File: src/rtl/pl_hazard_ctrl_pkg.sv
// Shared types and encodings for the pipeline hazard controller: forwarding
// select codes, memory-wait FSM states and the shadow pipeline slot layouts.
package pl_hazard_ctrl_pkg;

   typedef enum logic {
      ST_RUN  = 1'b0,
      ST_WAIT = 1'b1
   } mw_state_e;

   localparam logic [1:0] FWD_RF = 2'b00;
   localparam logic [1:0] FWD_M  = 2'b10;
   localparam logic [1:0] FWD_W  = 2'b01;

   // Execute slot keeps the sources for forwarding and the load flag for load-use.
   typedef struct packed {
      logic [4:0] rd;
      logic [4:0] rs1;
      logic [4:0] rs2;
      logic       regwrite;
      logic       is_load;
   } ex_slot_t;

   // Later stages only need to know which register they will write.
   typedef struct packed {
      logic [4:0] rd;
      logic       regwrite;
   } wb_slot_t;

   function automatic logic [1:0] fwd_sel(input logic [4:0] rs,
                                          input wb_slot_t m,
                                          input wb_slot_t w);
      if (m.regwrite && m.rd != 5'd0 && m.rd == rs)
         fwd_sel = FWD_M;
      else if (w.regwrite && w.rd != 5'd0 && w.rd == rs)
         fwd_sel = FWD_W;
      else
         fwd_sel = FWD_RF;
   endfunction

endpackage

File: src/rtl/pl_hazard_ctrl_if.sv
// Signal bundle between the core datapath (master) and the hazard controller (slave).
// All signals are level-valued every cycle; there is no valid/ready handshake here.
interface pl_hazard_ctrl_if;
   import pl_hazard_ctrl_pkg::*;

   logic [4:0] rs1_d;
   logic [4:0] rs2_d;
   logic [4:0] rd_d;
   logic       regwrite_d;
   logic       is_load_d;
   logic       pc_src_e;
   logic       mem_req_m;
   logic       mem_ready;

   logic       stall_f;
   logic       stall_d;
   logic       stall_e;
   logic       stall_m;
   logic       flush_d;
   logic       flush_e;
   logic [1:0] fwd_a_e;
   logic [1:0] fwd_b_e;
   logic       mem_timeout;
   mw_state_e  fsm_state;

   modport master (
      output rs1_d, rs2_d, rd_d, regwrite_d, is_load_d, pc_src_e, mem_req_m, mem_ready,
      input  stall_f, stall_d, stall_e, stall_m, flush_d, flush_e,
      input  fwd_a_e, fwd_b_e, mem_timeout, fsm_state
   );

   modport slave (
      input  rs1_d, rs2_d, rd_d, regwrite_d, is_load_d, pc_src_e, mem_req_m, mem_ready,
      output stall_f, stall_d, stall_e, stall_m, flush_d, flush_e,
      output fwd_a_e, fwd_b_e, mem_timeout, fsm_state
   );
endinterface

File: src/rtl/pl_hazard_ctrl_mem_wait_fsm.sv
// Memory-wait FSM: freezes the core while data memory is busy, and gives up
// with a sticky timeout flag after MEM_TIMEOUT consecutive wait cycles.
module pl_mem_wait_fsm
   import pl_hazard_ctrl_pkg::*;
#(
   parameter int MEM_TIMEOUT = 16,
   parameter int CNT_W       = 5
) (
   input  logic      clk,
   input  logic      reset,
   input  logic      mem_req_m,
   input  logic      mem_ready,
   output logic      freeze,
   output logic      mem_timeout,
   output mw_state_e state
);

   localparam logic [CNT_W-1:0] LIMIT = CNT_W'(MEM_TIMEOUT);

   mw_state_e        state_q, state_d;
   logic [CNT_W-1:0] cnt_q, cnt_d;
   logic             timeout_q, timeout_d;

   always_ff @(posedge clk or posedge reset) begin
      if (reset) begin
         state_q   <= ST_RUN;
         cnt_q     <= '0;
         timeout_q <= 1'b0;
      end else begin
         state_q   <= state_d;
         cnt_q     <= cnt_d;
         timeout_q <= timeout_d;
      end
   end

   always_comb begin
      state_d   = state_q;
      cnt_d     = cnt_q;
      timeout_d = timeout_q;
      case (state_q)
         ST_RUN: begin
            if (mem_req_m && !mem_ready) begin
               state_d = ST_WAIT;
               cnt_d   = CNT_W'(1);
            end
         end
         ST_WAIT: begin
            if (mem_ready) begin
               state_d = ST_RUN;
               cnt_d   = '0;
            end else if (cnt_q < LIMIT) begin
               cnt_d = cnt_q + 1'b1;
            end else begin
               // Budget exhausted: drop the access and release the core.
               timeout_d = 1'b1;
               state_d   = ST_RUN;
               cnt_d     = '0;
            end
         end
         default: begin
            state_d = ST_RUN;
            cnt_d   = '0;
         end
      endcase
   end

   always_comb begin
      freeze = 1'b0;
      case (state_q)
         ST_RUN:  freeze = mem_req_m && !mem_ready;
         ST_WAIT: freeze = !mem_ready && (cnt_q < LIMIT);
         default: freeze = 1'b0;
      endcase
   end

   assign mem_timeout = timeout_q;
   assign state       = state_q;

endmodule

File: src/rtl/pl_hazard_ctrl.sv
// Pipeline hazard controller: shadow E/M/W pipeline, load-use stall, branch
// flush, operand forwarding selects and the memory-wait freeze.
module pl_hazard_ctrl
   import pl_hazard_ctrl_pkg::*;
#(
   parameter int MEM_TIMEOUT = 16,
   parameter int CNT_W       = 5
) (
   input logic             clk,
   input logic             reset,
   pl_hazard_ctrl_if.slave hz
);

   ex_slot_t  e_q, e_d;
   wb_slot_t  m_q, w_q;
   logic      freeze;
   logic      lw_stall;
   logic      flush_e_int;
   logic      timeout;
   mw_state_e fsm_state;

   pl_mem_wait_fsm #(
      .MEM_TIMEOUT (MEM_TIMEOUT),
      .CNT_W       (CNT_W)
   ) u_mem_wait (
      .clk         (clk),
      .reset       (reset),
      .mem_req_m   (hz.mem_req_m),
      .mem_ready   (hz.mem_ready),
      .freeze      (freeze),
      .mem_timeout (timeout),
      .state       (fsm_state)
   );

   // A taken branch squashes the consumer anyway, so it never needs the stall.
   assign lw_stall = e_q.is_load && e_q.regwrite && (e_q.rd != 5'd0) &&
                     ((e_q.rd == hz.rs1_d) || (e_q.rd == hz.rs2_d)) && !hz.pc_src_e;

   assign flush_e_int = !freeze && (lw_stall || hz.pc_src_e);

   always_comb begin
      hz.stall_f = lw_stall;
      hz.stall_d = lw_stall;
      hz.stall_e = 1'b0;
      hz.stall_m = 1'b0;
      hz.flush_d = hz.pc_src_e;
      hz.flush_e = flush_e_int;
      if (freeze) begin
         hz.stall_f = 1'b1;
         hz.stall_d = 1'b1;
         hz.stall_e = 1'b1;
         hz.stall_m = 1'b1;
         hz.flush_d = 1'b0;
         hz.flush_e = 1'b0;
      end
   end

   always_comb begin
      e_d = '0;
      if (!flush_e_int) begin
         e_d.rd       = hz.rd_d;
         e_d.rs1      = hz.rs1_d;
         e_d.rs2      = hz.rs2_d;
         e_d.regwrite = hz.regwrite_d;
         e_d.is_load  = hz.is_load_d;
      end
   end

   always_ff @(posedge clk or posedge reset) begin
      if (reset) begin
         e_q <= '0;
         m_q <= '0;
         w_q <= '0;
      end else if (!freeze) begin
         e_q          <= e_d;
         m_q.rd       <= e_q.rd;
         m_q.regwrite <= e_q.regwrite;
         w_q          <= m_q;
      end
   end

   assign hz.fwd_a_e     = fwd_sel(e_q.rs1, m_q, w_q);
   assign hz.fwd_b_e     = fwd_sel(e_q.rs2, m_q, w_q);
   assign hz.mem_timeout = timeout;
   assign hz.fsm_state   = fsm_state;

endmodule

File: src/flat_wrapper.sv
// flat-port wrapper written by rule: the top's interface ports become plain ports
module pl_hazard_ctrl_flat import pl_hazard_ctrl_pkg::*;
#(
   parameter int MEM_TIMEOUT = 16,
   parameter int CNT_W       = 5
)
  (clk, reset, hz_rs1_d, hz_rs2_d, hz_rd_d, hz_regwrite_d, hz_is_load_d, hz_pc_src_e, hz_mem_req_m, hz_mem_ready, hz_stall_f, hz_stall_d, hz_stall_e, hz_stall_m, hz_flush_d, hz_flush_e, hz_fwd_a_e, hz_fwd_b_e, hz_mem_timeout, hz_fsm_state);
  pl_hazard_ctrl_if hz_i ();
  input logic clk;
  input logic reset;
  input wire logic [$bits(hz_i.rs1_d)-1:0] hz_rs1_d;
  input wire logic [$bits(hz_i.rs2_d)-1:0] hz_rs2_d;
  input wire logic [$bits(hz_i.rd_d)-1:0] hz_rd_d;
  input wire logic [$bits(hz_i.regwrite_d)-1:0] hz_regwrite_d;
  input wire logic [$bits(hz_i.is_load_d)-1:0] hz_is_load_d;
  input wire logic [$bits(hz_i.pc_src_e)-1:0] hz_pc_src_e;
  input wire logic [$bits(hz_i.mem_req_m)-1:0] hz_mem_req_m;
  input wire logic [$bits(hz_i.mem_ready)-1:0] hz_mem_ready;
  output wire logic [$bits(hz_i.stall_f)-1:0] hz_stall_f;
  output wire logic [$bits(hz_i.stall_d)-1:0] hz_stall_d;
  output wire logic [$bits(hz_i.stall_e)-1:0] hz_stall_e;
  output wire logic [$bits(hz_i.stall_m)-1:0] hz_stall_m;
  output wire logic [$bits(hz_i.flush_d)-1:0] hz_flush_d;
  output wire logic [$bits(hz_i.flush_e)-1:0] hz_flush_e;
  output wire logic [$bits(hz_i.fwd_a_e)-1:0] hz_fwd_a_e;
  output wire logic [$bits(hz_i.fwd_b_e)-1:0] hz_fwd_b_e;
  output wire logic [$bits(hz_i.mem_timeout)-1:0] hz_mem_timeout;
  output wire logic [$bits(hz_i.fsm_state)-1:0] hz_fsm_state;
  assign hz_i.rs1_d = hz_rs1_d;
  assign hz_i.rs2_d = hz_rs2_d;
  assign hz_i.rd_d = hz_rd_d;
  assign hz_i.regwrite_d = hz_regwrite_d;
  assign hz_i.is_load_d = hz_is_load_d;
  assign hz_i.pc_src_e = hz_pc_src_e;
  assign hz_i.mem_req_m = hz_mem_req_m;
  assign hz_i.mem_ready = hz_mem_ready;
  assign hz_stall_f = hz_i.stall_f;
  assign hz_stall_d = hz_i.stall_d;
  assign hz_stall_e = hz_i.stall_e;
  assign hz_stall_m = hz_i.stall_m;
  assign hz_flush_d = hz_i.flush_d;
  assign hz_flush_e = hz_i.flush_e;
  assign hz_fwd_a_e = hz_i.fwd_a_e;
  assign hz_fwd_b_e = hz_i.fwd_b_e;
  assign hz_mem_timeout = hz_i.mem_timeout;
  assign hz_fsm_state = hz_i.fsm_state;
  pl_hazard_ctrl #(.MEM_TIMEOUT(MEM_TIMEOUT), .CNT_W(CNT_W)) u_core (.clk(clk), .reset(reset), .hz(hz_i));
endmodule
File: config.mk
export PLATFORM = ihp-sg13g2
export DESIGN_NAME = pl_hazard_ctrl_flat
export DESIGN_NICKNAME = d
export VERILOG_FILES = /design/src/rtl/pl_hazard_ctrl_pkg.sv /design/src/rtl/pl_hazard_ctrl_if.sv /design/src/rtl/pl_hazard_ctrl_mem_wait_fsm.sv /design/src/rtl/pl_hazard_ctrl.sv /design/src/flat_wrapper.sv
export SDC_FILE = /design/constraint.sdc
export NUM_CORES = 1
export LEC_CHECK = 0
export BUFFER_PORTS_ARGS = -buffer_cell sg13g2_buf_2
export CORE_MARGIN = 24
export CORE_UTILIZATION = 26
export CTS_BUF_LIST = sg13g2_buf_8 sg13g2_buf_16
export DETAILED_ROUTE_END_ITERATION = 10
export SLEW_MARGIN = 10
export SYNTH_ARGS = -nofsm -noshare
export SYNTH_HDL_FRONTEND = slang
export SYNTH_HIERARCHICAL = 1
export SYNTH_SLANG_ARGS = --single-unit
File: constraint.sdc
create_clock -name clk -period 1.6 [get_ports clk]
set_input_delay 0.16 -clock clk [delete_from_list [all_inputs] [get_ports clk]]
set_output_delay 0.16 -clock clk [all_outputs]
set_load 0.05 [all_outputs]
==> metrics, run 1 <==
routed len/inst between 20 and 30 um; chip width 170.8 um; Post-CTS Setup Inserts 0; final hold violations 0; synthesis-to-layout area growth 13.23%; Final #Nets 285; period utilization 87.64%; peak fanout along the critical path 8; DRT Pass-1 Iters 4; initial core utilization a little over a quarter; P_leak between 0.6 and 0.7 uW; post-cts resize count 0; fmax 713.2 MHz; Synth area leaders dfrbpq_1, a21o_1, xor2_1, and2_1, mux2_1; hold crit path type input pin to register; Metal4 Wirelength approximately 50 um; Non-Filler Instances between 200 and 300; Synth Warn # 5; startpoint type of the worst setup path register; Tapcells 0; critical path class register to output pin; total power 2641 uW; most frequent cells in the layout a21o_1, dfrbpq_1, buf_2; FILL cells between 900 and 1000; Mapped Area between 3000 and 4000 sq um; Slew HR 87.48%; first-pass GRT wire length 11660 um; die height about 170 um; Final HPWL DP around 5900 um; dominant cell type by area after synthesis dfrbpq_1; hold_buf cts 0; # rows 31; 1st-iter DRT viols 96; share of cells above drive strength 1 18.66%; pre-CTS WS 0.3687 ns; cell count after synthesis roughly 210; pin count of the biggest net entering global routing 9; Routed Metal2 length 4190 um; Setup WS post-layout 0.1978 ns; CTS tree built; total CTS buffers 9; clock transition at the registers of the reported paths ~0.030 ns; grt total ovfl 0; CTS max path bufs 2; outcome complete, no violations; Core Footprint 14340 sq um; antenna viol nets, final 0; synthesized net count 235; most common cell after layout, fill and taps aside a21o_1; fin. max-slew vios 0; global placer's final weighted congestion between 0.4 and 0.5; # DRC 0; Peak VDD IR between 2 and 3 mV; Final Util between 30% and 40%; number of global-route vias before repair ~1700; WP data required 1.44 ns; Avg Cell Area, Syn 18.41 sq um; unrepaired setup endpoints after global routing false; P per Cell Area between 500 and 600 nW/um^2; antenna cells 0; Port-buffer cells 33; worst skew pair latency ~0.17 ns; Top-Level Pins 34; placed cell count approximately 250; Setup Skew between 0.003 and 0.004 ns; unique cell type count in the Yosys netlist 30; shortest period the worst path allows between 1 and 1.5 ns; critical path endpoint category output pin; initial antenna violation count 0; Critical Path AT about 1.2 ns; Via density 6.123; worst slew pin tran approximately 0.31 ns; H-tree levels 3; CTS sink count 36; vias after detailed routing 1641; max-fanout violation count 0; MaxCap Viol Count 0; Routed WL about 7400 um; Metal3 wire len approximately 3200 um; clock root buffer buf_8; post-synthesis sequential area ratio between 40% and 50%; gr usage total under 10%; final setup violation count 0; top-area cell type share of the netlist area approximately 45%; die area approximately 29000 sq um; Yosys reg bits 36
-- layout make-up --
cell class                      count  area [sq um]  area share [%]
Timing Repair Buffer               49         415.5           9.358
Clock buffer                        9         212.3           4.781
Sequential cell                    36          1765           39.76
Clock inverter                      7         38.10          0.8582
Multi-Input combinational cell    160          1970           44.38
Inverter                            7         38.10          0.8582
-- sequential cells by signal, summed over array words and instances (netlist names) --
register,flops
u_core/e_q,17
u_core/m_q,6
u_core/w_q,6
u_core/u_mem_wait/cnt_q,5
u_core/u_mem_wait/mem_timeout,1
u_core/u_mem_wait/state,1
-- cells by family after synthesis --
kind of cell              synth area share [%]
AOI/OAI and AO/OA                        14.71
xor gates and xnor gates                 12.22
buffers and inverters                    4.905
DFF                                      44.98
muxes                                    5.137
and+or+nand+nor                          18.05
-- cell usage after synthesis, drive strengths merged --
cell / count
nand4: 1
or4: 4
nand3: 7
inv: 7
a22oi: 1
mux2: 11
and3: 10
nor3: 2
nor2: 4
o21ai: 11
nand2b: 4
xnor2: 7
a21o: 36
xor2: 26
and2: 23
buf: 10
dfrbpq: 36
nor4: 5
nand2: 4
a21oi: 1
nor2b: 2
nand3b: 1
-- through the flow --
stage	hold WS (ns)	instance area, sq um	setup TNS, ns
2_1_floorplan	0.2818	3930	-0.2389
3_3_place_gp	0.2716	4189	0
3_5_place_dp	0.2866	4189	0
4_1_cts	0.2536	4440	0
5_1_grt	0.2581	4440	0
6_report	0.2569	4440	0
-- per-layer routing --
layer | part of all wire [%] | GRT usage, % | vias up
Metal5 | 0 | 0 | -
Metal4 | 0.67 | 0 | 0
Metal3 | 43 | 5.535 | 13
Metal2 | 56 | 9.325 | 758
Metal1 | - | - | 870
-- where the power goes --
group	total (uW)	switching [uW]	internal (uW)
Sequential	1520	121	1400
Combinational	435	201	234
Clock	687	261	426
Total	2640	584	2060
-- final timing paths --
check                                              start                            end  slack, ns  depth (start not counted)
max                                       u_core/e_q[15]                     hz_stall_f       0.20                          5
min                                         hz_mem_ready        u_core/u_mem_wait/state       0.26                          3
max reg2reg                      u_core/u_mem_wait/state                  u_core/e_q[3]       0.37                          8
min reg2reg                u_core/u_mem_wait/mem_timeout  u_core/u_mem_wait/mem_timeout       0.29                          1
max in group asynchronous                          reset                 u_core/e_q[13]       0.94                          3
min in group asynchronous                          reset                 u_core/e_q[10]       0.36                          2
-- critical path, stage by stage, from the launching register on --
cell and delay [ns]:
dfrbpq_1 0.23, xor2_1 0.13, nor3_1 0.12, a22oi_1 0.21, o21ai_1 0.18, buf_2 0.19
(Power assumes the default switching activity.)
==> inputs of run 2 (changes only) <==
- CORE_ASPECT_RATIO: unset -> 0.8
==> metrics, run 2 (synthesis gave the netlist of run 1 again) <==
outcome complete, no violations; pin count of the biggest net entering global routing 9; Via density about 6.2; Post-CTS Setup Inserts 0; critical path endpoint category output pin; Top-Level Pins 34; WP data required approximately 1.4 ns; die height ~160 um; Port-buffer cells 33; CTS max path bufs 2; Comb pwr share 16.6%; DRT Pass-1 Iters 4; Sequential Power Share a little under three fifths; chip width 185.3 um; unrepaired setup endpoints after global routing false; shortest period the worst path allows between 1 and 1.5 ns; Routed WL between 7000 and 8000 um; Final HPWL DP 6227 um; most common cell after layout, fill and taps aside a21o_1; antenna viol nets, final 0; r2r startpoint u_core/e_q[13]; P_leak between 0.6 and 0.7 uW; most frequent cells in the layout a21o_1, dfrbpq_1, buf_2; worst skew pair latency between 0.15 and 0.2 ns; Net Sw Frac about 22%; number of global-route vias before repair ~1800; worst slew pin tran roughly 0.3 ns; post-cts resize count 0; clock root buffer buf_8; setup TNS 0 ns; peak fanout along the critical path 5; CTS sink count 36; hold crit path type input pin to register; # DRC 0; startpoint type of the worst setup path register; largest registers u_core/e_q (17), u_core/m_q (6), u_core/w_q (6); Setup Skew about 0.0032 ns; Critical Path AT around 1.2 ns; fin. max-slew vios 0; max-fanout violation count 0; die area roughly 29000 sq um; routed len/inst ~29 um; initial core utilization 26.99%; synthesis-to-layout area growth 13.28%; Peak VDD IR approximately 5.7 mV; share of cells above drive strength 1 19.03%; clock power share between 20% and 30%; Psw between 500 and 600 uW; Core Footprint around 15000 sq um; clock transition at the registers of the reported paths 0.03 ns; # rows 28; P per Cell Area slightly below 600 nW/um^2; 1st-iter DRT viols 54; vias after detailed routing about 1700; Largest Register u_core/e_q; Tapcells 0; period utilization 87.20%; internal cell power about 2100 uW; initial antenna violation count 0; Hold Path Origin hz_regwrite_d; fmax around 720 MHz; crit path from u_core/m_q[3]; first-pass GRT wire length 12120 um; global placer's final weighted congestion roughly 0.49; MaxCap Viol Count 0; CTS tree built; H-tree levels 3; max FFs per register 17; grt total ovfl 0; Final #Nets about 290; antenna cells 0; Slew HR around 90%; final hold violations 0; final setup violation count 0; total CTS buffers 9; gr usage total under 10%; critical path class register to output pin; total power 2647 uW; hold_buf cts 0
-- run 2: cell types whose count changed in the layout (fill, tap and decap cells not counted) --
cell,previous run,this run
buf_1,16,15
buf_2,33,34
-- run 2: path summary, 6_finish.rpt --
| kind | cells past startpoint | to | slack [ns] |
|---|---|---|---|
| worst max-delay path | 5 | hz_fwd_a_e[0] | 0.20 |
| worst max register to register | 6 | u_core/e_q[7] | 0.24 |
| min in group asynchronous | 2 | u_core/u_mem_wait/cnt_q[2] | 0.35 |
| worst min-delay path | 3 | u_core/e_q[1] | 0.26 |
| max in group asynchronous | 3 | u_core/w_q[1] | 0.94 |
| worst min register to register | 1 | u_core/u_mem_wait/mem_timeout | 0.29 |
-- run 2: power by group through the flow --
stage | clock [uW] | combinational (uW) | sequential [uW]
2_1_floorplan | 0 | 361 | 1490
3_3_place_gp | 0 | 433 | 1530
3_5_place_dp | 0 | 439 | 1530
4_1_cts | 698 | 442 | 1520
5_1_grt | 732 | 483 | 1540
6_report | 685 | 439 | 1520
-- run 2: per-stage QoR --
stage | hold WS, ns | util (%) | instance area, sq um | cells | setup slack (ns)
2_1_floorplan | 0.2818 | - | 3930 | 213 | -0.1070
3_3_place_gp | 0.2743 | 28.85 | 4191 | 252 | 0.2697
3_5_place_dp | 0.2771 | 28.85 | 4191 | 252 | 0.2749
4_1_cts | 0.2452 | 30.57 | 4442 | 268 | 0.1715
5_1_grt | 0.2553 | 30.57 | 4442 | 268 | 0.06037
6_report | 0.2573 | 30.57 | 4442 | 268 | 0.2048
-- run 2: cell type report --
type,instances,area [sq um]
timing repair buffer,49,417.3
fill,976,10090
multi-input combinational,160,1970
sequential,36,1765
inverter,7,38.10
clock buffer,9,212.3
clock inverter,7,38.10
-- run 2: metal layers --
layer   vias to the layer above  wire length [um]  GRT usage, %
Metal5                        -                 0             0
Metal4                        0                91             0
Metal1                      876                 -             -
Metal3                       23              3770         6.380
Metal2                      775              3982         8.982
-- run 2: critical path, cell delays in order (launching register included) --
cell      delay [ns]
dfrbpq_1        0.23
or4_1           0.22
o21ai_1         0.13
nor4_1          0.12
nor4_2          0.17
buf_2           0.18
